===== src/rtl/sipo_pkg.sv =====
// sipo_pkg: shared default word width and holding-register state encoding
package sipo_pkg;
  localparam int DEF_WIDTH = 4;
  typedef enum logic {EMPTY = 1'b0, FULL = 1'b1} hold_state_e;
endpackage


===== src/rtl/sipo_deserializer_if.sv =====
// sipo_deserializer_if: serial input, parallel output handshake and status bundle
interface sipo_deserializer_if #(parameter int WIDTH = sipo_pkg::DEF_WIDTH);
  logic             sync;
  logic             sin_valid;
  logic             sin;
  logic             out_ready;
  logic             clr_overrun;
  logic             out_valid;
  logic [WIDTH-1:0] out_data;
  logic             busy;
  logic             overrun;
  modport master (output sync, sin_valid, sin, out_ready, clr_overrun,
                  input  out_valid, out_data, busy, overrun);
  modport slave  (input  sync, sin_valid, sin, out_ready, clr_overrun,
                  output out_valid, out_data, busy, overrun);
endinterface


===== src/rtl/sipo_hold_reg.sv =====
// sipo_hold_reg: EMPTY/FULL holding register with sticky overrun on dropped words
module sipo_hold_reg
  import sipo_pkg::*;
#(
  parameter int WIDTH = DEF_WIDTH
) (
  input  logic             clk,
  input  logic             reset,
  input  logic             load_i,
  input  logic [WIDTH-1:0] data_i,
  input  logic             ready_i,
  input  logic             clr_i,
  output logic             valid_o,
  output logic [WIDTH-1:0] data_o,
  output logic             overrun_o
);
  hold_state_e      state_q, state_d;
  logic [WIDTH-1:0] data_q, data_d;
  logic             ovr_q, ovr_d;
  logic             drain, take;
  always_comb begin
    drain   = (state_q == FULL) && ready_i;
    take    = load_i && ((state_q == EMPTY) || drain);
    state_d = take ? FULL : drain ? EMPTY : state_q;
    data_d  = take ? data_i : data_q;
    ovr_d   = (load_i && !take) || (ovr_q && !clr_i);
  end
  always_ff @(posedge clk or negedge reset) begin
    if (!reset) begin
      state_q <= EMPTY;
      data_q  <= '0;
      ovr_q   <= 1'b0;
    end else begin
      state_q <= state_d;
      data_q  <= data_d;
      ovr_q   <= ovr_d;
    end
  end
  assign valid_o   = state_q == FULL;
  assign data_o    = data_q;
  assign overrun_o = ovr_q;
endmodule


===== src/rtl/sipo_deserializer.sv =====
// sipo_deserializer: bit counter and shift register feeding a single-word holding register
module sipo_deserializer
  import sipo_pkg::*;
#(
  parameter int WIDTH     = DEF_WIDTH,
  parameter bit LSB_FIRST = 1'b1
) (
  input  logic             clk,
  input  logic             reset,
  sipo_deserializer_if.slave bus
);
  localparam int CW = $clog2(WIDTH);
  logic [CW-1:0]    cnt_q, cnt_d, cnt_base;
  logic [WIDTH-1:0] sr_q, sr_d, sr_base;
  logic             done;
  // sync restarts framing before the current bit is taken, so that bit becomes bit 0
  always_comb begin
    cnt_base = bus.sync ? '0 : cnt_q;
    sr_base  = bus.sync ? '0 : sr_q;
    done     = bus.sin_valid && (cnt_base == CW'(WIDTH - 1));
    cnt_d    = !bus.sin_valid ? cnt_base : done ? '0 : cnt_base + CW'(1);
    sr_d     = !bus.sin_valid ? sr_base :
               LSB_FIRST ? {bus.sin, sr_base[WIDTH-1:1]} : {sr_base[WIDTH-2:0], bus.sin};
  end
  always_ff @(posedge clk or negedge reset) begin
    if (!reset) begin
      cnt_q <= '0;
      sr_q  <= '0;
    end else begin
      cnt_q <= cnt_d;
      sr_q  <= sr_d;
    end
  end
  assign bus.busy = cnt_q != '0;
  sipo_hold_reg #(.WIDTH(WIDTH)) u_hold (
    .clk       (clk),
    .reset     (reset),
    .load_i    (done),
    .data_i    (sr_d),
    .ready_i   (bus.out_ready),
    .clr_i     (bus.clr_overrun),
    .valid_o   (bus.out_valid),
    .data_o    (bus.out_data),
    .overrun_o (bus.overrun)
  );
endmodule


===== src/flat_wrapper.sv =====
// flat-port wrapper written by rule: the top's interface ports become plain ports
module sipo_deserializer_flat import sipo_pkg::*;
#(
  parameter int WIDTH     = DEF_WIDTH,
  parameter bit LSB_FIRST = 1'b1
)
  (clk, reset, bus_sync, bus_sin_valid, bus_sin, bus_out_ready, bus_clr_overrun, bus_out_valid, bus_out_data, bus_busy, bus_overrun);
  sipo_deserializer_if #(.WIDTH(WIDTH)) bus_i ();
  input  logic clk;
  input  logic reset;
  input wire logic [$bits(bus_i.sync)-1:0] bus_sync;
  input wire logic [$bits(bus_i.sin_valid)-1:0] bus_sin_valid;
  input wire logic [$bits(bus_i.sin)-1:0] bus_sin;
  input wire logic [$bits(bus_i.out_ready)-1:0] bus_out_ready;
  input wire logic [$bits(bus_i.clr_overrun)-1:0] bus_clr_overrun;
  output wire logic [$bits(bus_i.out_valid)-1:0] bus_out_valid;
  output wire logic [$bits(bus_i.out_data)-1:0] bus_out_data;
  output wire logic [$bits(bus_i.busy)-1:0] bus_busy;
  output wire logic [$bits(bus_i.overrun)-1:0] bus_overrun;
  assign bus_i.sync = bus_sync;
  assign bus_i.sin_valid = bus_sin_valid;
  assign bus_i.sin = bus_sin;
  assign bus_i.out_ready = bus_out_ready;
  assign bus_i.clr_overrun = bus_clr_overrun;
  assign bus_out_valid = bus_i.out_valid;
  assign bus_out_data = bus_i.out_data;
  assign bus_busy = bus_i.busy;
  assign bus_overrun = bus_i.overrun;
  sipo_deserializer #(.WIDTH(WIDTH), .LSB_FIRST(LSB_FIRST)) u_core (.clk(clk), .reset(reset), .bus(bus_i));
endmodule

===== config.mk =====
export PLATFORM = asap7
export DESIGN_NAME = sipo_deserializer_flat
export DESIGN_NICKNAME = d
export VERILOG_FILES = /design/src/rtl/sipo_pkg.sv /design/src/rtl/sipo_deserializer_if.sv /design/src/rtl/sipo_hold_reg.sv /design/src/rtl/sipo_deserializer.sv /design/src/flat_wrapper.sv
export SDC_FILE = /design/constraint.sdc
export NUM_CORES = 1
export LEC_CHECK = 0
export ABC_AREA = 1
export BUFFER_PORTS_ARGS = -buffer_cell BUFx4_ASAP7_75t_R
export CORE_UTILIZATION = 54
export CORNER = BC
export DETAILED_ROUTE_END_ITERATION = 8
export GPL_TIMING_DRIVEN = 0
export PLACE_DENSITY_LB_ADDON = 0.3
export SETUP_SLACK_MARGIN = 30.0
export SLEW_MARGIN = 20
export SYNTH_ARGS = -nofsm -noshare
export SYNTH_HDL_FRONTEND = slang
export SYNTH_SLANG_ARGS = --single-unit

===== constraint.sdc =====
# times in ps, capacitances in fF
create_clock -name clk -period 175 [get_ports clk]
set_input_delay 26.25 -clock clk [delete_from_list [all_inputs] [get_ports clk]]
set_output_delay 26.25 -clock clk [all_outputs]
set_load 3 [all_outputs]

## Word-level counts from Yosys, hierarchy flattened

Cells that the tools add are included.
Widths: inputs -> output; s select.

- Bits in registers: 12
- Input bits: 7
- Output and inout port bits: 7
- Word-level logic and storage cells: 26

- Equality and inequality tests: 1
- Reduce and logical (&&, ||, !) cells: 11
- Bitwise gates (word level): 1
- $add $sub $neg: 1
- Multiplexer cells: 7

Operator list:

| operator | count |
|---|---|
| $mux 4 | 2 |
| $mux 2 | 3 |
| $logic_and 1x1->1 | 5 |
| $reduce_bool 2->1 | 2 |
| $add 2x1->2 const B | 1 |
| $eq 2x2->1 const B | 1 |
| $logic_not 1->1 | 2 |
| $logic_or 1x1->1 | 2 |
| $mux 1 | 2 |
| $not 1->1 | 1 |

## Depth between registers and ports, before layout

Gate-level depths: netlist of the first run.

- Depth after elaboration: 7
- Depth in mapped cells: 6
- Depth with buffers taken out: 5

## Modules after synthesis

From an unflattened synthesis of the first run, not the netlist that was laid out.

- Cells, all modules: 63
- Area, all modules: 9.185 µm²

Modules (own cells, without submodules):

| module | area an instance (µm²) | times used | seq. area each (µm²) | cells each |
|---|---|---|---|---|
| sipo_deserializer | 4.855 | 1 | 2.274 | 31 |
| sipo_hold_reg | 4.330 | 1 | 2.274 | 32 |

## Worst setup path after synthesis of the first run

No wires, ideal clock.

- Kind: register to register
- From: register u_core.cnt_q[1]
- To: register u_core.u_hold.data_q[0] (netlist: u_core.u_hold.data_o[0])
- Path slack: 37.2 ps
- Arrival time: 122.8 ps
- Data required time: 160.0 ps
- Stages on the path, launching flop included: 5
- Cells stage by stage: DFFASRHQNx1 INVx1 NAND3x2 OAI21x1 NAND2x2

- Longest elaborated chain between the ends: 4

RTL lines:

| element | line | text |
|---|---|---|
| start, declared | sipo_deserializer.sv:13 | `logic [CW-1:0] cnt_q, cnt_d, cnt_base;` |
| start signal, assigned | sipo_deserializer.sv:30 | `cnt_q <= cnt_d;` |
| $mux 2 | sipo_deserializer.sv:18 | `cnt_base = bus.sync ? '0 : cnt_q;` |
| $eq 2x2->1 | sipo_deserializer.sv:20 | `done = bus.sin_valid && (cnt_base == CW'(WIDTH - 1));` |
| $logic_and 1x1->1 | sipo_deserializer.sv:20 |  |
| $logic_and 1x1->1 | sipo_hold_reg.sv:23 | `take = load_i && ((state_q == EMPTY) \|\| drain);` |
| end signal, assigned | sipo_hold_reg.sv:35 | `data_q <= data_d;` |
| end, declared | sipo_hold_reg.sv:18 | `logic [WIDTH-1:0] data_q, data_d;` |

Every way passes these cells.
A chain may end at the register's enable or synchronous reset.

## Worst setup path in the final report of the first run

- From: register u_core.cnt_q[0]
- To: output bus_busy

- Longest elaborated chain between the ends: 1

RTL lines:

| element | line | text |
|---|---|---|
| $reduce_bool 2->1 | sipo_deserializer.sv:34 | `assign bus.busy = cnt_q != '0;` |
| end, declared | flat_wrapper.sv:18 | `output wire logic [$bits(bus_i.busy)-1:0] bus_busy;` |

Every way passes these cells.

==> results of run 1 <==
-- per-layer routing --
layer / up-vias / GRT usage [%] / wire length (µm)
M1: 239 / - / -
M2: 327 / 11.0 / 54
M3: 26 / 9.38 / 76
M4: 12 / 2.27 / 10
M5: 0 / 3.58 / 10
M6: 0 / 0 / 0
M7: - / 0 / 0
-- cells in the final DEF, fill, tap and decap left out --
cell type	netlist	final
AND2x2	3	3
NAND3x2	1	1
INVx8	1	1
INVx2	1	1
NAND2x2	5	5
BUFx3	0	1
NOR2x1	2	2
INVx1	10	10
OAI21x1	8	8
INVx4	1	1
NOR2x2	1	1
BUFx6f	0	1
NOR3x2	1	1
OAI22x1	1	1
TIEHIx1	1	12
XOR2x2	1	1
NAND2x1	9	9
NAND3x1	4	4
BUFx2	0	4
BUFx8	0	1
BUFx4	0	12
BUFx12f	1	1
AND3x1	1	1
DFFASRHQNx1	12	12
-- critical path: stages (launching register included) --
cell and delay, ps:
DFFASRHQNx1 52, NAND2x1 11, BUFx4 21
-- power by group --
group / leakage [µW] / switching, µW / internal [µW]
clock network: 0.000283 / 34.8 / 48.6
logic: 0.00514 / 48.0 / 38.1
registers: 0.00126 / 5.25 / 80.9
-- cell type report --
type | instances | area, µm²
well taps | 30 | 0.875
flip-flops and latches | 12 | 4.55
plain buffers | 1 | 0.262
inverters | 13 | 0.729
fillers | 82 | 3.98
multi-input cells | 37 | 4.65
tie cells | 12 | 0.525
clock buffers | 4 | 0.394
repair buffers | 15 | 1.53
-- worst min-delay path by stage --
stage / startpoint / end / slack [ps] / cells after the start
3_3_place_gp: reset / u_core.u_hold.valid_o / 36 / 1
4_1_cts: bus_clr_overrun / u_core.u_hold.overrun_o / 3 / 2
6_report: bus_clr_overrun / u_core.u_hold.overrun_o / 4 / 2
5_1_grt: bus_clr_overrun / u_core.u_hold.overrun_o / 2 / 2
2_1_floorplan: reset / u_core.cnt_q[0] / 9 / 0
3_5_place_dp: reset / u_core.u_hold.valid_o / 36 / 1
-- through the flow --
step	setup WS, ps	cells	utilization (%)
6_report	34.3	124	77.3
5_1_grt	31.1	124	77.3
4_1_cts	34.4	124	77.3
3_5_place_dp	30.9	117	73.3
3_3_place_gp	31.5	117	73.3
2_1_floorplan	37.2	75	-
-- timing repair --
item | in CTS | in global routing
setup buffers | 2 | 0
hold buffers | 1 | 0
setup endpoints to repair | 5 | 0
hold endpoints to repair | 12 | 0
resized for setup | 0 | 0
-- flip-flops by register name, indices dropped and copies added, names as in the netlist --
signal / cells
u_core.cnt_q: 2
u_core.sr_q: 4
u_core.u_hold.data_o: 4
u_core.u_hold.overrun_o: 1
u_core.u_hold.valid_o: 1
-- kinds of logic after synthesis --
kind of cell | share of synthesized area [%]
XOR/XNOR | 1.57
flip-flops | 44.4
other | 0.427
buffers and inverters | 9.69
AO/OA/AOI/OAI | 10.5
AND/OR/NAND/NOR | 33.3
==> results_dict.tcl, run 1 <==
set metrics [dict create \
    status "complete, no violations" \
    finalClockSkew_ps 1.66 \
    synth.area.top_cells "DFFASRHQNx1, OAI21x1, NAND2x1, NAND2x2, NAND3x1" \
    die_h_um 6.35 \
    firstDrtPassIters 2 \
    diodes 0 \
    core_um2 17.5 \
    ctsHtreeMaxLevel 1 \
    start_util_pct 58.5 \
    finalHoldViolCount 0 \
    grt_max_degree 13 \
    syn_to_final_growth_pct 32.1 \
    clock_latency_ps 30 \
    max_slew_margin_pct 85.9 \
    tightestPinTransition_ps 45.2 \
    hold_path.class "primary input to register" \
    clock.fmax_ghz 7.11 \
    wire_per_inst_um 1.22 \
    final.period_utilization_pct 80.4 \
    yosys_warnings 1 \
    grt_pass1_wl_um 259 \
    reg2reg_depth 5 \
    ir_drop_mv 5.40 \
    grt_util_all_layers_pct 5.26 \
    final_nets 102 \
    drcViolationCount 0 \
    ant_nets 0 \
    grt_setup_unrepaired "false" \
    ys_types 19 \
    p_leak_uw 0.00668 \
    finalSetupViolCount 0 \
    postPlaceCellArea_um2 12.8 \
    synth_top_area_share_pct 44.4 \
    cts_buffers 3 \
    ys_async_sr_fraction_pct 100 \
    syn_inst 64 \
    grt_overflow 0 \
    whs_ps 3.61 \
    vias_per_cell 4.87 \
    rr_endpoint "u_core.u_hold.data_o[3]" \
    start_kind "register" \
    drt_iter0_markers 6 \
    finish.instance_area_um2 13.5 \
    fin_crit_ps 141 \
    r2r_setup_slack_ps 37 \
    pwr_density_cell_mw_per_mm2 18900 \
    place.gp.congestion 0.491 \
    dp_hpwl_um 117 \
    yosysMostFrequentCell "DFFASRHQNx1" \
    crit_type "register to output port" \
    drive_gt1_share_pct 37.2 \
    cp-end-kind "output port" \
    yosysSeqAreaShare_pct 44.4 \
    setup_tns_ps 0 \
    crit_path_max_fanout 3 \
    ioPinCount 14 \
    yosysTopAreaCell "DFFASRHQNx1" \
    syn_area_per_cell_um2 0.160 \
    r2r-start "u_core.cnt_q[0]" \
    worstPathArrival_ps 114 \
    die_w_um 6.35 \
    ys.flop_type "DFFASRHQNx1" \
    synthesis.area_um2 10.2 \
    cap_violations 0 \
    ctsLongestPathBuffers 2 \
    numPortBuffers 12 \
    numClockSinks 12 \
    grt_pass1_vias 595 \
    std_cell_rows 15 \
    wirelength_um 151 \
    vias 604 \
    ys_ff_latch 12 \
    cts-root-buf "BUFx2" \
    die_area_um2 40.4 \
    power_uw 256 \
    ys_top_cells_by_count "DFFASRHQNx1, INVx1, NAND2x1, OAI21x1, NAND2x2" \
    cts_tree "built" \
    required_ps 149 \
    slew_viol_final 0 \
    crit_path_start "u_core.cnt_q[0]" \
    clkTransAtPathRegs_ps 17 \
    crit_end "bus_busy" \
]
Power figures use the tool's default switching activity.
==> run 2, diff against run 1 <==
Clock period 175 ps to 150 ps, I/O delays scaled along.
==> run 2 against run 1 <==
Effect of this change:
- worst hold slack got worse by 0.15 ps
- cell count rose by 9.7%
- register-to-register slack worse by 24 ps
- via count increased by 11%
- clock skew about the same
- critical path type unchanged
==> results_dict.tcl, run 2 (synthesis gave the netlist of run 1 again) <==
set metrics [dict create \
    clock.fmax_ghz 7.25 \
    m2Wirelength_um 61 \
    crit_path_top_delay_cell "DFFASRHQNx1" \
    clock_latency_ps 30 \
    path_delay_family "flip-flops" \
    slew_viol_final 0 \
    die_area_um2 40.4 \
    ctsLongestPathBuffers 2 \
    cp.buffers_inverters 1 \
    status "complete, no violations" \
    crit_type "register to output port" \
    p_switching_uw 107 \
    final.period_utilization_pct 91.9 \
    crit_end "bus_busy" \
    seq_power_share_pct 35.6 \
    ctsHtreeMaxLevel 1 \
    final_nets 115 \
    cp-end-kind "output port" \
    required_ps 128 \
    place.gp.congestion 0.484 \
    cts_tree "built" \
    firstDrtPassIters 2 \
    tightestPinTransition_ps 32.5 \
    final_cell_mix "BUFx3, DFFASRHQNx1, TIEHIx1, INVx1, NAND2x1" \
    core_um2 17.5 \
    whs_path_depth 2 \
    intPower_uw 177 \
    drcViolationCount 0 \
    clkTransAtPathRegs_ps 15 \
    grt_pass1_vias 685 \
    start_util_pct 58.5 \
    setup_tns_ps 0 \
    final_core_util_pct 83.3 \
    worstPathArrival_ps 115 \
    grt_max_degree 13 \
    rr_endpoint "u_core.u_hold.data_o[2]" \
    wl_m4_um 7 \
    power.share.clock_pct 22.7 \
    grt_pass1_wl_um 286 \
    cts-root-buf "BUFx2" \
    grt_setup_unrepaired "true" \
    grt_util_all_layers_pct 5.62 \
    fill_cells 74 \
    syn_to_final_growth_pct 42.5 \
    vias 671 \
    swShare_pct 37.6 \
    finalSetupViolCount 0 \
    reg2reg_depth 5 \
    std_cell_rows 15 \
    p_leak_uw 0.00802 \
    finalHoldViolCount 0 \
    p_comb_share_pct 41.8 \
    crit_path_max_fanout 4 \
    diodes 0 \
    wl_m3_um 97 \
    wire_per_inst_um 1.27 \
    r2r-start "u_core.cnt_q[0]" \
    final_common_cell "BUFx3" \
    ant_nets 0 \
    cp.depth 2 \
    dp_hpwl_um 122 \
    hold_path.class "primary input to register" \
    r2r_setup_slack_ps 13 \
    vias_per_cell 4.93 \
    finalClockSkew_ps 1.68 \
    numClockSinks 12 \
    wirelength_um 173 \
    cpPeakStageDelay_ps 52 \
    cap_violations 0 \
    whs_ps 3.45 \
    crit_path_start "u_core.cnt_q[0]" \
    top_layer "M5" \
    drive_gt1_share_pct 46.2 \
    die_w_um 6.35 \
    cts_buffers 3 \
    drt_iter0_markers 10 \
    die_h_um 6.35 \
    grt_overflow 0 \
    ioPinCount 14 \
    numPortBuffers 12 \
    cp_cell_sequence "NAND2x1 > BUFx4f" \
    start_kind "register" \
    pwr_density_cell_mw_per_mm2 19500 \
    ir_drop_mv 5.52 \
    max_slew_margin_pct 89.8 \
    fin_crit_ps 138 \
]
==> run 2: changes by cell type in the layout (fill, tap and decap cells not counted) <==
cell    change
BUFx3      +13
BUFx4       -7
BUFx2       +1
NOR2x1      -1
INVx2       +1
BUFx6f      -1
BUFx4f      +7
NOR2x2      +1
BUFx8       -1
INVx1       -1
==> run 2: metal layers <==
metal  vias up  GRT usage (%)
M5           0           2.95
M7           -              0
M1         264              -
M2         367           11.4
M4          11           1.75
M6           0              0
M3          29           11.4
==> run 2: power by group through the flow <==
stage | Combinational [µW] | Sequential (µW) | Clock, µW
3_5_place_dp | 92.0 | 106 | 0
5_1_grt | 123 | 101 | 68.5
3_3_place_gp | 91.1 | 105 | 0
2_1_floorplan | 64.2 | 105 | 0
6_report | 119 | 101 | 64.3
4_1_cts | 113 | 102 | 65.6
==> run 2: cell type report <==
class / count / area [µm²] / share of cell area (%)
flip-flops and latches: 12 / 4.55 / 31.2
inverters: 13 / 0.744 / 5.10
multi-input cells: 37 / 4.71 / 32.3
well taps: 30 / 0.875 / 6.00
plain buffers: 1 / 0.262 / 1.80
repair buffers: 28 / 2.70 / 18.5
clock buffers: 3 / 0.219 / 1.50
tie cells: 12 / 0.525 / 3.60
==> run 2: how the worst min path moves through the flow <==
stage	start	to	slack, ps
floorplan	reset	u_core.cnt_q[0]	6
global placement	reset	u_core.u_hold.valid_o	32
detailed placement	reset	u_core.u_hold.valid_o	32
CTS	bus_clr_overrun	u_core.u_hold.overrun_o	0.7
global route	reset	u_core.u_hold.data_o[0]	3
finish	bus_sin_valid	u_core.sr_q[3]	3
==> run 2: metrics by stage <==
| stage | instance area [µm²] | worst slack [ps] | instances | power (µW) |
|---|---|---|---|---|
| floorplan | 10.7 | 16.5 | 75 | 169 |
| global placement | 12.8 | 11.4 | 117 | 197 |
| detailed placement | 12.8 | 9.56 | 117 | 198 |
| CTS | 14.0 | 6.48 | 129 | 280 |
| global route | 14.6 | 7.98 | 136 | 293 |
| finish | 14.6 | 12.2 | 136 | 284 |
==> run 2: timing repair <==
action,in CTS,in global routing
resized for setup,7,1
setup buffers,8,6
hold endpoints to repair,12,1
cloned,0,0
pin swaps,2,11
hold buffers,1,1
setup endpoints to repair,14,13
==> run 3, diff against run 2 <==
Settings changed: SETUP_SLACK_MARGIN 30.0 to 2.0.
==> run 3 against run 2 <==
Effect of this change:
- largest power group is now sequential cells
- flip-flop and latch count stayed put
- critical endpoint unchanged
- non-clock buffer count shrank 12
- final area shrank 7.2%
- sequential power about the same
- routed wire length shrank 10%
- cell count decreased by 8.1%
- setup slack got worse by 6.7 ps
- combinational power shrank 18%
==> results_dict.tcl, run 3 (synthesis gave the netlist of run 1 again) <==
set metrics [dict create \
    cts-root-buf "BUFx2" \
    dp.cells 117 \
    wire_per_inst_um 1.24 \
    status "complete, no violations" \
    pwr_density_cell_mw_per_mm2 22000 \
    setup_tns_ps 0 \
    final_core_util_pct 77.3 \
    ctsLongestPathBuffers 2 \
    die_w_um 6.35 \
    vias_per_cell 4.89 \
    ioPinCount 14 \
    reg2reg_depth 5 \
    fill_cells 83 \
    worstPathArrival_ps 122 \
    r2r-start "u_core.cnt_q[0]" \
    start_kind "register" \
    wirelength_um 155 \
    tightestPinTransition_ps 45.1 \
    start_util_pct 58.5 \
    final.period_utilization_pct 96.4 \
    slew_viol_final 0 \
    ctsResizeCount 0 \
    clkTransAtPathRegs_ps 17 \
    cts_buffers 3 \
    p_leak_uw 0.00666 \
    grt_util_all_layers_pct 5.34 \
    max_slew_margin_pct 85.9 \
    cp-end-kind "output port" \
    crit_type "register to output port" \
    finalSetupViolCount 0 \
    vias 611 \
    numPortBuffers 12 \
    rr_endpoint "u_core.u_hold.data_o[1]" \
    die_area_um2 40.4 \
    core_um2 17.5 \
    die_h_um 6.35 \
    drive_gt1_share_pct 37.9 \
    grt_max_degree 13 \
    drcViolationCount 0 \
    grt_pass1_vias 599 \
    grt_setup_unrepaired "false" \
    grt_pass1_wl_um 262 \
    clock_latency_ps 30 \
    place.gp.congestion 0.491 \
    crit_end "bus_busy" \
    r2r_setup_slack_ps 9 \
    final_cell_mix "BUFx4, DFFASRHQNx1, TIEHIx1, INVx1, NAND2x1" \
    crit_path_max_fanout 4 \
    postPlaceCellArea_um2 12.8 \
    ant_nets 0 \
    whs_ps 1.92 \
    final_nets 103 \
    clock.fmax_ghz 6.92 \
    ctsHtreeMaxLevel 1 \
    hold_path.class "primary input to asynchronous set/reset pin" \
    wl_m3_um 76 \
    wl_m4_um 9 \
    std_cell_rows 15 \
    dp_hpwl_um 117 \
    cap_violations 0 \
    m2Wirelength_um 55 \
    syn_to_final_growth_pct 32.2 \
    numClockSinks 12 \
    drt_iter0_markers 6 \
    firstDrtPassIters 2 \
    finalHoldViolCount 0 \
    finalClockSkew_ps 1.77 \
    final_cells 125 \
    cts_tree "built" \
    crit_path_start "u_core.cnt_q[0]" \
    fin_crit_ps 145 \
    required_ps 128 \
    ir_drop_mv 6.30 \
    grt_overflow 0 \
    finish.instance_area_um2 13.5 \
    diodes 0 \
]
[run 3: repair_timing]
item,CTS,global route
setup buffers,1,1
cloned,0,0
hold endpoints to repair,13,0
setup endpoints to repair,1,2
hold buffers,2,0
[run 3: where the power goes]
part           internal [µW]  switching [µW]
clock network           56.7            41.1
registers               94.4            7.20
logic                   43.2            54.8
[run 3: critical path: stages, from the launching register on]
cell,delay (ps)
DFFASRHQNx1,57
NAND2x1,13
BUFx4,21
[run 3: area by class of cell]
type	instances	area, µm²	area share [%]
clock buffer	4	0.394	2.91
buffer	1	0.262	1.94
tap	30	0.875	6.47
sequential	12	4.55	33.6
tie	12	0.525	3.88
inverter	13	0.729	5.39
timing repair buffer	16	1.55	11.4
multi-input combinational	37	4.65	34.4
[run 3: how the worst min path moves through the flow]
stage                                        to     startpoint  depth (start not counted)
after floorplan                 u_core.cnt_q[0]          reset                          0
after global placement    u_core.u_hold.valid_o          reset                          1
after detailed placement  u_core.u_hold.valid_o          reset                          1
after CTS                        u_core.sr_q[3]  bus_sin_valid                          2
after global routing             u_core.sr_q[3]  bus_sin_valid                          2
final                     u_core.u_hold.valid_o          reset                          2
[run 3: metal layers]
layer | vias up | track usage (%) | part of all wire [%]
M1 | 241 | - | -
M5 | 0 | 4.21 | 8.4
M3 | 24 | 9.23 | 49
M2 | 332 | 11.0 | 35
M7 | - | 0 | 0
M6 | 0 | 0 | 0
M4 | 14 | 2.27 | 5.8
[run 3: through the flow]
step	total power (µW)	setup WS (ps)
6_report	297	5.42
5_1_grt	307	2.54
4_1_cts	296	4.05
3_5_place_dp	197	5.91
3_3_place_gp	196	6.48
2_1_floorplan	169	12.2
